<file path="config.mk">
export PLATFORM = asap7
export DESIGN_NAME = pattern_store
export DESIGN_NICKNAME = d
export VERILOG_FILES = /design/src/rtl/pattern_pkg.sv /design/src/rtl/pattern_row.sv /design/src/rtl/pattern_store.sv
export SDC_FILE = /design/constraint.sdc
export NUM_CORES = 1
export LEC_CHECK = 0
export BUFFER_PORTS_ARGS = -buffer_cell BUFx2_ASAP7_75t_R
export CAP_MARGIN = 20
export CORE_MARGIN = 1.5
export CORE_UTILIZATION = 51
export CORNER = BC
export DETAILED_ROUTE_END_ITERATION = 10
export PLACE_DENSITY = 0.78
export RECOVER_POWER = 100
export REMOVE_ABC_BUFFERS = 1
export SETUP_SLACK_MARGIN = 15.0
export SLEW_MARGIN = 20
export SYNTH_ARGS = -nofsm -noshare
export SYNTH_HDL_FRONTEND = slang
export SYNTH_SLANG_ARGS = --single-unit
</file>
<file path="constraint.sdc">
# times in ps, capacitances in fF
create_clock -name clk -period 550 [get_ports clk]
set_clock_uncertainty 15 [all_clocks]
set_input_delay 55 -clock clk [delete_from_list [all_inputs] [get_ports clk]]
set_output_delay 55 -clock clk [all_outputs]
set_load 1 [all_outputs]
</file>
<file path="src/rtl/pattern_pkg.sv">
// Shared defaults and state encoding for the serial/parallel pattern store.
package pattern_pkg;

    // Default geometry: bits per word and number of words.
    localparam int PATTERN_WIDTH = 8;
    localparam int PATTERN_DEPTH = 32;

    // Serial-load sequencer states.
    typedef enum logic [0:0] {
        IDLE = 1'b0,
        LOAD = 1'b1
    } load_state_e;

    // Total number of serial shifts that make up one complete load.
    function automatic int total_bits(input int width, input int depth);
        return width * depth;
    endfunction

endpackage

</file>
<file path="src/rtl/pattern_row.sv">
// One pattern word: synchronous clear, serial shift-in, parallel load, hold.
// Shift wins over load so that a serial transfer is never corrupted.
module pattern_row
    import pattern_pkg::*;
#(
    parameter int WIDTH = PATTERN_WIDTH
) (
    input  logic             clk,
    input  logic             rst_n,
    input  logic             shift_en,
    input  logic             shift_in,
    input  logic             load_en,
    input  logic [WIDTH-1:0] load_data,
    output logic [WIDTH-1:0] q
);

    // Word storage: clear first, then shift, then parallel load, else hold
    always_ff @(posedge clk) begin
        if (!rst_n) begin
            q <= '0;
        end else if (shift_en) begin
            q <= {q[WIDTH-2:0], shift_in};
        end else if (load_en) begin
            q <= load_data;
        end else begin
            q <= q;
        end
    end

endmodule

</file>
<file path="src/rtl/pattern_store.sv">
// Pattern store: DEPTH words of WIDTH bits, loadable as one long serial chain
// (word 0 LSB in, word DEPTH-1 MSB out) or word-by-word in parallel.
// A small sequencer counts a full serial load and flags its completion.
module pattern_store
    import pattern_pkg::*;
#(
    parameter int WIDTH = PATTERN_WIDTH,
    parameter int DEPTH = PATTERN_DEPTH,
    parameter int PTR_W = $clog2(DEPTH)
) (
    input  logic                        clk,
    input  logic                        rst_n,
    input  logic                        ssel,
    input  logic                        sen,
    input  logic                        sin,
    input  logic                        rot,
    output logic                        sout,
    input  logic [PTR_W-1:0]            fieldp,
    input  logic [WIDTH-1:0]            field_in,
    input  logic                        field_write,
    output logic [WIDTH-1:0]            field_byte,
    output logic [DEPTH-1:0][WIDTH-1:0] pattern,
    output logic                        load_done,
    output logic                        busy,
    output logic                        ptr_err
);

    localparam int TOTAL = total_bits(WIDTH, DEPTH);
    localparam int CNT_W = $clog2(TOTAL);
    localparam logic [CNT_W-1:0] CNT_LAST = CNT_W'(TOTAL - 1);
    localparam logic [CNT_W-1:0] CNT_ONE  = CNT_W'(1);

    logic              shift_s;
    logic              ptr_ok_s;
    logic              write_s;
    logic              bad_write_s;
    logic              bit_in_s;
    load_state_e       state_r;
    logic [CNT_W-1:0]  cnt_r;

    // The serial chain tail is visible directly from storage.
    assign sout = pattern[DEPTH-1][WIDTH-1];

    // Request decode: shift outranks parallel writes; serial mode blocks writes
    always_comb begin
        shift_s     = ssel & sen;
        ptr_ok_s    = (int'(fieldp) < DEPTH);
        write_s     = field_write & ~ssel & ptr_ok_s;
        bad_write_s = field_write & ~ssel & ~ptr_ok_s;
        if (rot) begin
            bit_in_s = sout;
        end else begin
            bit_in_s = sin;
        end
    end

    // Word array: each row takes the previous row's MSB as its serial input
    for (genvar i = 0; i < DEPTH; i++) begin : g_row
        logic shift_in_s;
        logic load_en_s;

        if (i == 0) begin : g_head
            assign shift_in_s = bit_in_s;
        end else begin : g_link
            assign shift_in_s = pattern[i-1][WIDTH-1];
        end

        assign load_en_s = write_s & (fieldp == PTR_W'(i));

        pattern_row #(
            .WIDTH(WIDTH)
        ) u_row (
            .clk      (clk),
            .rst_n    (rst_n),
            .shift_en (shift_s),
            .shift_in (shift_in_s),
            .load_en  (load_en_s),
            .load_data(field_in),
            .q        (pattern[i])
        );
    end

    // Registered word read; samples storage before a same-cycle write lands
    always_ff @(posedge clk) begin
        if (!rst_n) begin
            field_byte <= '0;
        end else if (ptr_ok_s) begin
            field_byte <= pattern[fieldp];
        end else begin
            field_byte <= '0;
        end
    end

    // Load sequencer: counts shifts, flags completion, aborts when ssel drops
    always_ff @(posedge clk) begin
        if (!rst_n) begin
            state_r   <= IDLE;
            cnt_r     <= '0;
            busy      <= 1'b0;
            load_done <= 1'b0;
            ptr_err   <= 1'b0;
        end else begin
            load_done <= 1'b0;
            ptr_err   <= bad_write_s;
            case (state_r)
                IDLE: begin
                    if (shift_s) begin
                        // The shift that starts a load is the first one counted.
                        state_r <= LOAD;
                        busy    <= 1'b1;
                        cnt_r   <= CNT_ONE;
                    end else begin
                        state_r <= IDLE;
                        busy    <= 1'b0;
                        cnt_r   <= '0;
                    end
                end
                LOAD: begin
                    if (!ssel) begin
                        // Abort: shifted data stays, count restarts.
                        state_r <= IDLE;
                        busy    <= 1'b0;
                        cnt_r   <= '0;
                    end else if (sen) begin
                        if (cnt_r == CNT_LAST) begin
                            state_r   <= IDLE;
                            busy      <= 1'b0;
                            cnt_r     <= '0;
                            load_done <= 1'b1;
                        end else begin
                            state_r <= LOAD;
                            busy    <= 1'b1;
                            cnt_r   <= cnt_r + CNT_ONE;
                        end
                    end else begin
                        state_r <= LOAD;
                        busy    <= 1'b1;
                        cnt_r   <= cnt_r;
                    end
                end
                default: begin
                    state_r <= IDLE;
                    busy    <= 1'b0;
                    cnt_r   <= '0;
                end
            endcase
        end
    end

endmodule

</file>
==> results of run 1 <==
[path summary, 6_finish.rpt]
check                                           from              endpoint  slack, ps
worst max-delay path                            ssel  g_row[19].u_row.q[7]        116
worst min-delay path                           rst_n  g_row[10].u_row.q[4]          5
worst max register to register  g_row[12].u_row.q[5]         field_byte[5]        357
worst min register to register               state_r               state_r         30
[timing repair]
action,in CTS,in global routing
resized for setup,0,0
endpoints found under the hold margin,0,4
hold buffers,0,1
[stage by stage]
step,cells,TNS [ps],area [um^2],utilization,hold WS (ps)
floorplan,1767,-87571,223,-,28.2
global placement,2232,0,251,0.543,29.4
detailed placement,2232,0,251,0.543,30.1
CTS,2260,0,257,0.557,30.5
global route,2263,0,257,0.557,3.13
finish,2263,0,257,0.557,5.43
[flip-flops by register name, indices dropped and copies added (netlist names)]
| register | cells |
|---|---|
| cnt_r | 8 |
| field_byte | 8 |
| g_row.u_row.q | 256 |
| load_done | 1 |
| state_r | 1 |
[cells in the mapped netlist]
master	instances
OAI21x1	9
AOI21x1	5
XNOR2x2	1
OA21x2	291
AND5x1	3
AO21x1	50
OR5x1	3
OA211x2	121
AND5x2	8
NAND2x1	109
AND2x2	124
AND3x1	149
INVx1	274
BUFx4f	2
BUFx6f	4
NOR2x1	35
OR3x1	5
AO221x1	16
INVx3	1
NOR2x2	1
BUFx3	29
XOR2x2	3
AO31x2	1
AND4x1	7
DFFHQNx1	274
AO32x1	65
TIELOx1	1
BUFx2	190
INVx4	1
OR2x2	10
OR4x1	17
OAI22x1	183
[critical path, stage by stage]
cell	delay, ps
BUFx2	31
NAND2x1	163
BUFx2	103
AND3x1	33
OA21x2	17
[routing by layer]
layer / up-vias / global-route usage / routed length (um)
M2: 10700 / 0.308 / 2390
M6: 0 / 0 / 0
M1: 7139 / - / -
M7: - / 0 / 0
M3: 1898 / 0.270 / 3430
M5: 2 / 0.0194 / 183
M4: 198 / 0.0469 / 1100
[power by group through the flow]
| stage | registers (mW) | clock network [mW] | logic [mW] |
|---|---|---|---|
| 6_report | 0.773 | 0.616 | 0.204 |
| 5_1_grt | 0.772 | 0.635 | 0.210 |
| 4_1_cts | 0.774 | 0.616 | 0.201 |
| 3_5_place_dp | 0.798 | 0 | 0.201 |
| 3_3_place_gp | 0.798 | 0 | 0.199 |
| 2_1_floorplan | 0.797 | 0 | 0.118 |
[cell type report]
type	count	area, um^2	share of cell area
Multi-Input combinational cell	1216	131	0.508
Sequential cell	274	79.9	0.311
Timing Repair Buffer	310	23.0	0.0893
Inverter	276	12.1	0.0471
Clock buffer	26	6.65	0.0259
Tap cell	158	4.61	0.0179
Clock inverter	2	0.175	0.000680
Tie cell	1	0.0437	0.000170
[cell families after synthesis]
group | share of synthesized area
AO/OA/AOI/OAI | 0.361
XOR/XNOR | 0.00267
buffers and inverters | 0.122
flip-flops | 0.333
other | 0.000182
AND/OR/NAND/NOR | 0.181
==> summary.md, run 1 <==
| Metric | Value |
|---|---|
| Status | `finished with violations` |
| Failing checks | `max-capacitance violations, max-slew violations` |
| Commonest non-fill, non-tap cell in the layout | `BUFx2` |
| Combinational Power Share | `0.128` |
| Grt ovf | `0` |
| TritonCTS Buffers | `16` |
| DR vias/cell | `about 8.8` |
| Avg Synthesized Cell Area | `0.120 um^2` |
| Die width | `24.7 um` |
| Sequential Power Share | `0.485` |
| Max-cap violations | `1` |
| Maximum vdd drop | `4.95 mV` |
| Layout fillers | `about 2,400` |
| Max Slew Vio Count | `37` |
| Crit Path Category | `in -> reg` |
| Mapped Area | `between 200 and 250 um^2` |
| # nets final | `2,115` |
| RSZ-0062 raised after global routing | `no` |
| Yosys warning count | `1` |
| Tightest Hold Check Type | `in -> reg` |
| Worst setup SP type | `primary input` |
| CP Max Fanout | `39` |
| Vias in the first global route | `17,200` |
| Layout area overhead | `7.15%` |
| Hpwl dp | `4900 um` |
| Worst-path clk slew | `14 ps` |
| Area contributors post-synth | `DFFHQNx1 33%, OA21x2 12%, OAI22x1 11%` |
| Leak | `174 nW` |
| DP Worst Slack | `170 ps` |
| Final Critical Period | `434 ps` |
| Largest area contributor in the netlist | `DFFHQNx1` |
| CTS tree | `built` |
| Most frequent cells in the layout | `300 x BUFx2, 291 x OA21x2, 275 x INVx1, 274 x DFFHQNx1, 183 x OAI22x1` |
| WL/cell | `3.14 um` |
| P_sw | `~0.43 mW` |
| Data required, critical path | `589 ps` |
| First DRT Iteration DRCs | `606` |
| Sequential area share after synthesis | `0.333` |
| Ports | `about 290` |
| Yosys reg bits | `274` |
| Relative slew slack | `-0.0682` |
| Final GP Congestion | `0.609` |
| Slew @ Worst Pin | `between 300 and 400 ps` |
| Internal cell power | `between 1 and 1.5 mW` |
| Total power | `between 1.5 and 2 mW` |
| Core area | `462 um^2` |
| Die Span Y | `24.7 um` |
| Tot GR Track Use | `0.132` |
| Sink Count | `274` |
| Final setup viols | `0` |
| Final ANT Viol Nets | `0` |
| Final period utilization | `0.788` |
| Critical Path End Type | `flop` |
| Gate Count Post-Synth | `1,992` |
| H-tree depth | `1` |
| Sw Share | `0.268` |
| Setup Fix Bufs, Post-CTS | `0` |
| Drt drc | `0` |
| Clk pwr share | `0.387` |
| Fin. Hold Viols | `0` |
| Post-synth top area share | `0.333` |
| Number of port buffers | `about 290` |
| Clock Tree Buf Depth | `3` |
| Die area | `610 um^2` |
| Fraction of layout cells with a size suffix above 1 | `0.427` |
| P per Cell Area | `6200 nW/um^2` |
| Initial Util | `0.520` |
| Distinct cell type count of the synthesized netlist | `32` |
| Vias after detailed routing | `between 15,000 and 20,000` |
| DR pass1 iterations | `4` |
| Clock root cell | `BUFx8` |
| Antenna diodes | `0` |
| Total Wirelength | `7110 um` |
| Cell row count | `79` |
| PnR worst setup slack | `around 120 ps` |
| FMAX | `2310 MHz` |
| R2r worst-path depth | `5` |
| First-pass GRT wire length | `10,300 um` |
| Worst-skew pair later-pin latency | `68 ps` |
| Largest net degree at the start of global routing | `138` |
| Critical Path AT | `around 470 ps` |
| Worst Hold Path Cells | `3` |
Power figures use the tool's default switching activity.
==> inputs of run 2 (changes only) <==
Settings changed: PLACE_DENSITY 0.78 to 0.81.
Clock period 550 ps to 390 ps, I/O delays scaled along.
==> run 2 against run 1 <==
  * The run now ends clean
  * Final area down 0.14%
  * Core utilization down 0.079 points
  * Worst hold slack worse by 1.8 ps
  * Global-route usage up 0.050 points
  * Flip-flop and latch count unchanged
  * Routed wire length up 0.87%
  * Non-clock buffer count up 9
  * Clock power up 31%
  * Sequential share of layout area about the same
  * Register-to-register slack worse by 160 ps
  * Largest cell class unchanged
==> summary.md, run 2 (synthesis gave the netlist of run 1 again) <==
| Metric | Value |
|---|---|
| Combinational Power Share | `0.133` |
| Cell row count | `~80` |
| Vias in the first global route | `17,400` |
| First DRT Iteration DRCs | `534` |
| Data required, critical path | `429 ps` |
| # nets final | `between 2,000 and 2,500` |
| Fraction of layout cells with a size suffix above 1 | `0.428` |
| Number of port buffers | `286` |
| Total Wirelength | `between 7000 and 8000 um` |
| Max reg flops | `256` |
| Vias after detailed routing | `20,300` |
| DP Worst Slack | `83.0 ps` |
| CTS hold repair buffers | `0` |
| Slew @ Worst Pin | `211 ps` |
| Drt drc | `0` |
| Grt ovf | `0` |
| Final GP Congestion | `0.613` |
| Sw Share | `0.274` |
| Maximum vdd drop | `a little under 6 mV` |
| Relative slew slack | `0.340` |
| Layout fillers | `between 2,000 and 2,500` |
| DR vias/cell | `8.94` |
| M2 wire length | `2300 um` |
| Status | `finished, final reports clean` |
| Worst-skew pair later-pin latency | `68 ps` |
| Die width | `around 25 um` |
| CTS tree | `built` |
| Die area | `610 um^2` |
| Initial Util | `0.520` |
| Layout area overhead | `7.00%` |
| Tot GR Track Use | `0.133` |
| Dpl cell area | `252 um^2` |
| P_sw | `0.599 mW` |
| First-pass GRT wire length | `10,400 um` |
| Core area | `462 um^2` |
| Leak | `approximately 170 nW` |
| WL/cell | `3.16 um` |
| CP Max Fanout | `25` |
| RSZ-0062 raised after global routing | `no` |
| Design area | `around 260 um^2` |
| Internal cell power | `1.59 mW` |
| Final Critical Period | `about 300 ps` |
| Fin. Hold Viols | `0` |
| Area of the multi-input gates | `130 um^2` |
| Commonest non-fill, non-tap cell in the layout | `BUFx2` |
| Die Span Y | `between 20 and 25 um` |
| H-tree depth | `1` |
| M4 wire length | `1230 um` |
| Crit Path Category | `in -> reg` |
| Post-cts sizing count | `0` |
| Setup Fix Bufs, Post-CTS | `0` |
| WL M3 | `3440 um` |
| Clock root cell | `BUFx8` |
| Biggest register | `g_row.u_row.q` |
| Clk pwr share | `0.369` |
| Largest net degree at the start of global routing | `97` |
| Critical Path AT | `337 ps` |
| Max Slew Vio Count | `0` |
| Antenna diodes | `0` |
| Ports | `288` |
| Sequential Power Share | `0.498` |
| Setup TNS | `0 ps` |
| Clock Tree Buf Depth | `3` |
| Critical Path End Type | `flop` |
| Hpwl dp | `5040 um` |
| FMAX | `3360 MHz` |
| Final setup viols | `0` |
| Worst setup SP type | `primary input` |
| Core Util, Final | `0.556` |
| P per Cell Area | `8510 nW/um^2` |
| Hold slack | `3.63 ps` |
| Flip-flop and latch area | `79.9 um^2` |
| PnR worst setup slack | `92.1 ps` |
| Tightest Hold Check Type | `in -> reg` |
| Top Registers | `g_row.u_row.q (256), cnt_r (8), field_byte (8)` |
| Final period utilization | `0.764` |
| DR pass1 iterations | `4` |
| Final ANT Viol Nets | `0` |
| Most frequent cells in the layout | `304 x BUFx2, 291 x OA21x2, 275 x INVx1, 274 x DFFHQNx1, 183 x OAI22x1` |
| Max-cap violations | `0` |
| Sink Count | `between 200 and 300` |
| TritonCTS Buffers | `16` |
| Worst-path clk slew | `16 ps` |
-- run 2: cell count changes in the layout (fill, tap and decap cells not counted), moves of 2 or more --
cell,delta
BUFx6f,+3
BUFx2,+4
AND5x2,-3
BUFx3,+3
AND5x1,+3
BUFx4f,-2
-- run 2: through the flow --
| step | cells | total power [mW] |
|---|---|---|
| after floorplan | 1767 | 1.29 |
| after CTS | 2270 | 2.18 |
| after global placement | 2244 | 1.41 |
| final | 2270 | 2.19 |
| after detailed placement | 2244 | 1.41 |
| after global routing | 2270 | 2.22 |
-- run 2: path summary, 6_finish.rpt --
kind                                     startpoint                    to  slack (ps)  cells past startpoint
worst max-delay path                      fieldp[1]  g_row[21].u_row.q[7]          92                      7
worst min-delay path                           ssel   g_row[7].u_row.q[7]           4                      3
worst max register to register  g_row[9].u_row.q[2]         field_byte[2]         199                      5
worst min register to register              state_r               state_r          31                      1
-- run 2: power by group through the flow --
stage | Clock (mW) | Combinational, mW | Sequential (mW)
2_1_floorplan | 0 | 0.166 | 1.12
3_3_place_gp | 0 | 0.285 | 1.13
3_5_place_dp | 0 | 0.287 | 1.13
4_1_cts | 0.803 | 0.288 | 1.09
5_1_grt | 0.830 | 0.299 | 1.09
6_report | 0.807 | 0.291 | 1.09
-- run 2: layout make-up --
| class | instances | area share |
|---|---|---|
| multi-input cells | 1216 | 0.507 |
| inverters | 276 | 0.0472 |
| clock buffers | 23 | 0.0227 |
| tie cells | 1 | 0.000170 |
| repair buffers | 319 | 0.0930 |
| well taps | 158 | 0.0179 |
| flip-flops and latches | 274 | 0.311 |
| clock inverters | 3 | 0.000965 |
-- run 2: critical path, cell delays in order --
cell and delay (ps):
BUFx2 37, INVx1 52, AND5x1 62, BUFx2 40, AO21x1 47, AND3x1 23
OA21x2 16
-- run 2: metal layers --
layer | vias to the layer above | part of all wire | GRT usage
M1 | 7155 | - | -
M2 | 10900 | 0.32 | 0.303
M3 | 2067 | 0.48 | 0.274
M4 | 222 | 0.17 | 0.0491
M5 | 0 | 0.028 | 0.0203
M6 | 0 | 0 | 0
M7 | - | 0 | 0
==> inputs of run 3 (changes only) <==
Settings changed: ABC_AREA set to 1, PLACE_DENSITY 0.81 to 0.8.
Clock period 390 ps to 250 ps, I/O delays scaled along.
==> run 3 against run 2 <==
  * The run now ends with max-capacitance violations unresolved
  * Cell count grew 22%
  * Sequential share of layout area decreased by 4.2 points
  * Final area rose by 15%
  * Clock power up 78%
  * Flip-flop and latch count stayed put
  * Routed wire length grew 2.8%
  * Power rose by 93%
  * Core utilization is 1.2 points higher
  * Non-clock buffer count grew 65
  * Sequential power grew 65%
  * Combinational power grew to 3.4 times the previous value
  * Critical path type unchanged
  * Largest cell class unchanged
  * Largest power group unchanged
==> summary.md, run 3 <==
| Metric | Value |
|---|---|
| Gate Count Post-Synth | `2,395` |
| Max reg flops | `256` |
| Worst Hold Path Cells | `6` |
| Avg Synthesized Cell Area | `approximately 0.11 um^2` |
| Layout area overhead | `9.48%` |
| Die width | `26.0 um` |
| Most frequent cells in the layout | `815 x NAND2x1, 393 x AOI21x1, 329 x BUFx2, 285 x INVx1, 280 x OA21x2` |
| CTS tree | `built` |
| Die Span Y | `26.0 um` |
| Combinational Power Share | `0.235` |
| Final Critical Period | `between 200 and 250 ps` |
| Total power | `4.23 mW` |
| Status | `finished with violations` |
| WL M3 | `between 3000 and 4000 um` |
| Largest area contributor in the netlist | `DFFHQNx1` |
| Max-cap violations | `1` |
| Final setup viols | `0` |
| Leak | `198 nW` |
| # nets final | `between 2,000 and 3,000` |
| WL/cell | `2.66 um` |
| Area contributors post-synth | `DFFHQNx1 29%, NAND2x1 26%, AOI21x1 17%` |
| Worst setup SP type | `primary input` |
| Tightest Hold Check Type | `in -> reg` |
| Flip-flop and latch area | `79.9 um^2` |
| Fraction of the mapped netlist area in simple logic gates | `0.277` |
| Dpl cells | `2,701` |
| Max incr delay on CP | `approximately 46 ps` |
| Sequential area share after synthesis | `0.295` |
| M2 wire length | `2530 um` |
| Largest net degree at the start of global routing | `65` |
| Fraction of layout cells with a size suffix above 1 | `0.276` |
| DR pass1 iterations | `4` |
| Crit Path Category | `in -> reg` |
| P per Cell Area | `14,200 nW/um^2` |
| Yosys reg bits | `274` |
| Setup Fix Bufs, Post-CTS | `0` |
| First-pass GRT wire length | `10,900 um` |
| H-tree depth | `1` |
| Worst-skew pair later-pin latency | `slightly below 70 ps` |
| Sw Share | `0.314` |
| Final period utilization | `0.892` |
| CP Max Fanout | `16` |
| M4 wire length | `between 900 and 1000 um` |
| Data required, critical path | `284 ps` |
| Core area | `522 um^2` |
| Critical Path End Type | `flop` |
| Final GP Congestion | `0.577` |
| Tot GR Track Use | `0.127` |
| Clock root cell | `BUFx8` |
| Post-synthesis xor/xnor area fraction | `0.00118` |
| Failing checks | `max-capacitance violations` |
| P_sw | `1.33 mW` |
| Most frequent CP cell | `BUFx2` |
| R2R setup slack | `84 ps` |
| Largest family of logic cells by synthesized area | `compound AO/OA/AOI/OAI gates` |
| First DRT Iteration DRCs | `approximately 400` |
| Hold slack | `5.46 ps` |
| Die area | `678 um^2` |
| Hpwl dp | `5440 um` |
| Internal cell power | `just under 3 mW` |
| R2r worst-path depth | `6` |
| Synth Flop Type | `DFFHQNx1` |
| RSZ-0062 raised after global routing | `no` |
| Distinct cell type count of the synthesized netlist | `28` |
| Synth async-reset ratio | `0` |
| Clk pwr share | `0.340` |
| Commonest non-fill, non-tap cell in the layout | `NAND2x1` |
| Clock Tree Buf Depth | `3` |
| Top Registers | `g_row.u_row.q (256), cnt_r (8), field_byte (8)` |
| Buffers and inverters on the worst path | `5` |
| Sequential Power Share | `0.425` |
| Max Slew Vio Count | `0` |
| Ports | `288` |
| Cell row count | `84` |
| Antenna diodes | `0` |
| Ordered cell list for the critical path | `BUFx2 -> BUFx2 -> BUFx2 -> BUFx2 -> INVx11 -> OR3x2 -> NOR2x1 -> NOR2x2 -> AO21x1 -> AOI21x1` |
| Mapped Area | `271 um^2` |
| Drt drc | `0` |
| Grt ovf | `0` |
| Top cells by count, synth | `815 x NAND2x1, 393 x AOI21x1, 286 x INVx1, 280 x OA21x2, 274 x DFFHQNx1` |
| CP Depth | `10` |
| Area of the multi-input gates | `161 um^2` |
| Vias in the first global route | `18,800` |
| Top delay family on crit path | `simple AND/OR/NAND/NOR gates` |
| Final ANT Viol Nets | `0` |
| Post-cts sizing count | `0` |
| Total Wirelength | `roughly 7400 um` |
| Top-count cell post-synth | `NAND2x1` |
| Maximum vdd drop | `approximately 8.0 mV` |
| Adder-cell share of the synthesized area | `0` |
| CTS hold repair buffers | `41` |
| Layout fillers | `2,707` |
| Compound-gate portion of the synthesized area | `0.316` |
| FMAX | `4480 MHz` |
| Vias after detailed routing | `21,300` |
| Critical Path AT | `257 ps` |
| Worst-path clk slew | `14 ps` |
| CP max-delay cell | `NOR2x1` |
| Relative slew slack | `0.273` |
| Sink Count | `274` |
| Initial Util | `0.519` |
| Fin. Hold Viols | `0` |
| Non-Filler Instances | `2,771` |
| Slew @ Worst Pin | `233 ps` |
| Number of port buffers | `286` |
| TritonCTS Buffers | `17` |
| Post-synth top area share | `0.295` |
| DR vias/cell | `approximately 7.7` |
| Yosys warning count | `1` |
| Biggest register | `g_row.u_row.q` |
==> run 3: changes by cell type after synthesis, sizes merged, moves of 64 or more <==
cell,previous run,this run
OA211,121,0
AOI21,5,393
AND3,149,3
AND2,124,14
OAI21,9,82
NAND2,109,815
AO32,65,1
OAI22,183,0
==> run 3: cell families (layout without fill, tap and decap cells) <==
family          after synthesis  after routing
buf+inv                     496            704
xor+xnor                      2              2
other cells                   1              1
flops                       274            274
compound gates              767            767
simple gates                855            855
==> run 3: layout make-up <==
cell class	instances	share of cell area
repair buffers	384	0.102
flip-flops and latches	274	0.269
clock buffers	25	0.0230
well taps	168	0.0165
multi-input cells	1624	0.543
inverters	291	0.0438
clock inverters	4	0.00241
tie cells	1	0.000147
==> run 3: per-layer routing <==
layer	GRT usage	up-vias	part of all wire
M7	0	-	0.00014
M6	0	2	0
M5	0.0174	4	0.027
M4	0.0406	228	0.13
M3	0.268	1534	0.50
M2	0.288	11700	0.34
M1	-	7884	-
==> run 3: through the flow <==
stage          cell area (um^2)  worst slack, ps  utilization  setup TNS [ps]
3_3_place_gp                287             24.2        0.549               0
5_1_grt                     297             23.1        0.568               0
2_1_floorplan               254             -752            -         -193170
6_report                    297             26.9        0.568               0
4_1_cts                     297             54.8        0.570               0
3_5_place_dp                287             22.6        0.549               0
==> run 3: power groups by stage <==
stage / sequential, mW / clock [mW] / combinational [mW]
3_5_place_dp: 1.85 / 0 / 0.975
6_report: 1.80 / 1.44 / 0.993
4_1_cts: 1.80 / 1.43 / 0.993
2_1_floorplan: 1.86 / 0 / 0.887
3_3_place_gp: 1.85 / 0 / 0.965
5_1_grt: 1.80 / 1.48 / 1.03
==> run 3: path summary, 6_finish.rpt <==
kind | from | endpoint
hold / removal | ssel | state_r
hold reg to reg | cnt_r[7] | cnt_r[7]
setup / recovery | fieldp[4] | g_row[30].u_row.q[0]
setup reg to reg | state_r | cnt_r[3]
==> run 3: tightest hold or removal path, cell delays in order <==
cell	delay, ps
BUFx2	11
BUFx2	17
BUFx2	17
INVx1	8
OR4x1	13
NAND2x1	6
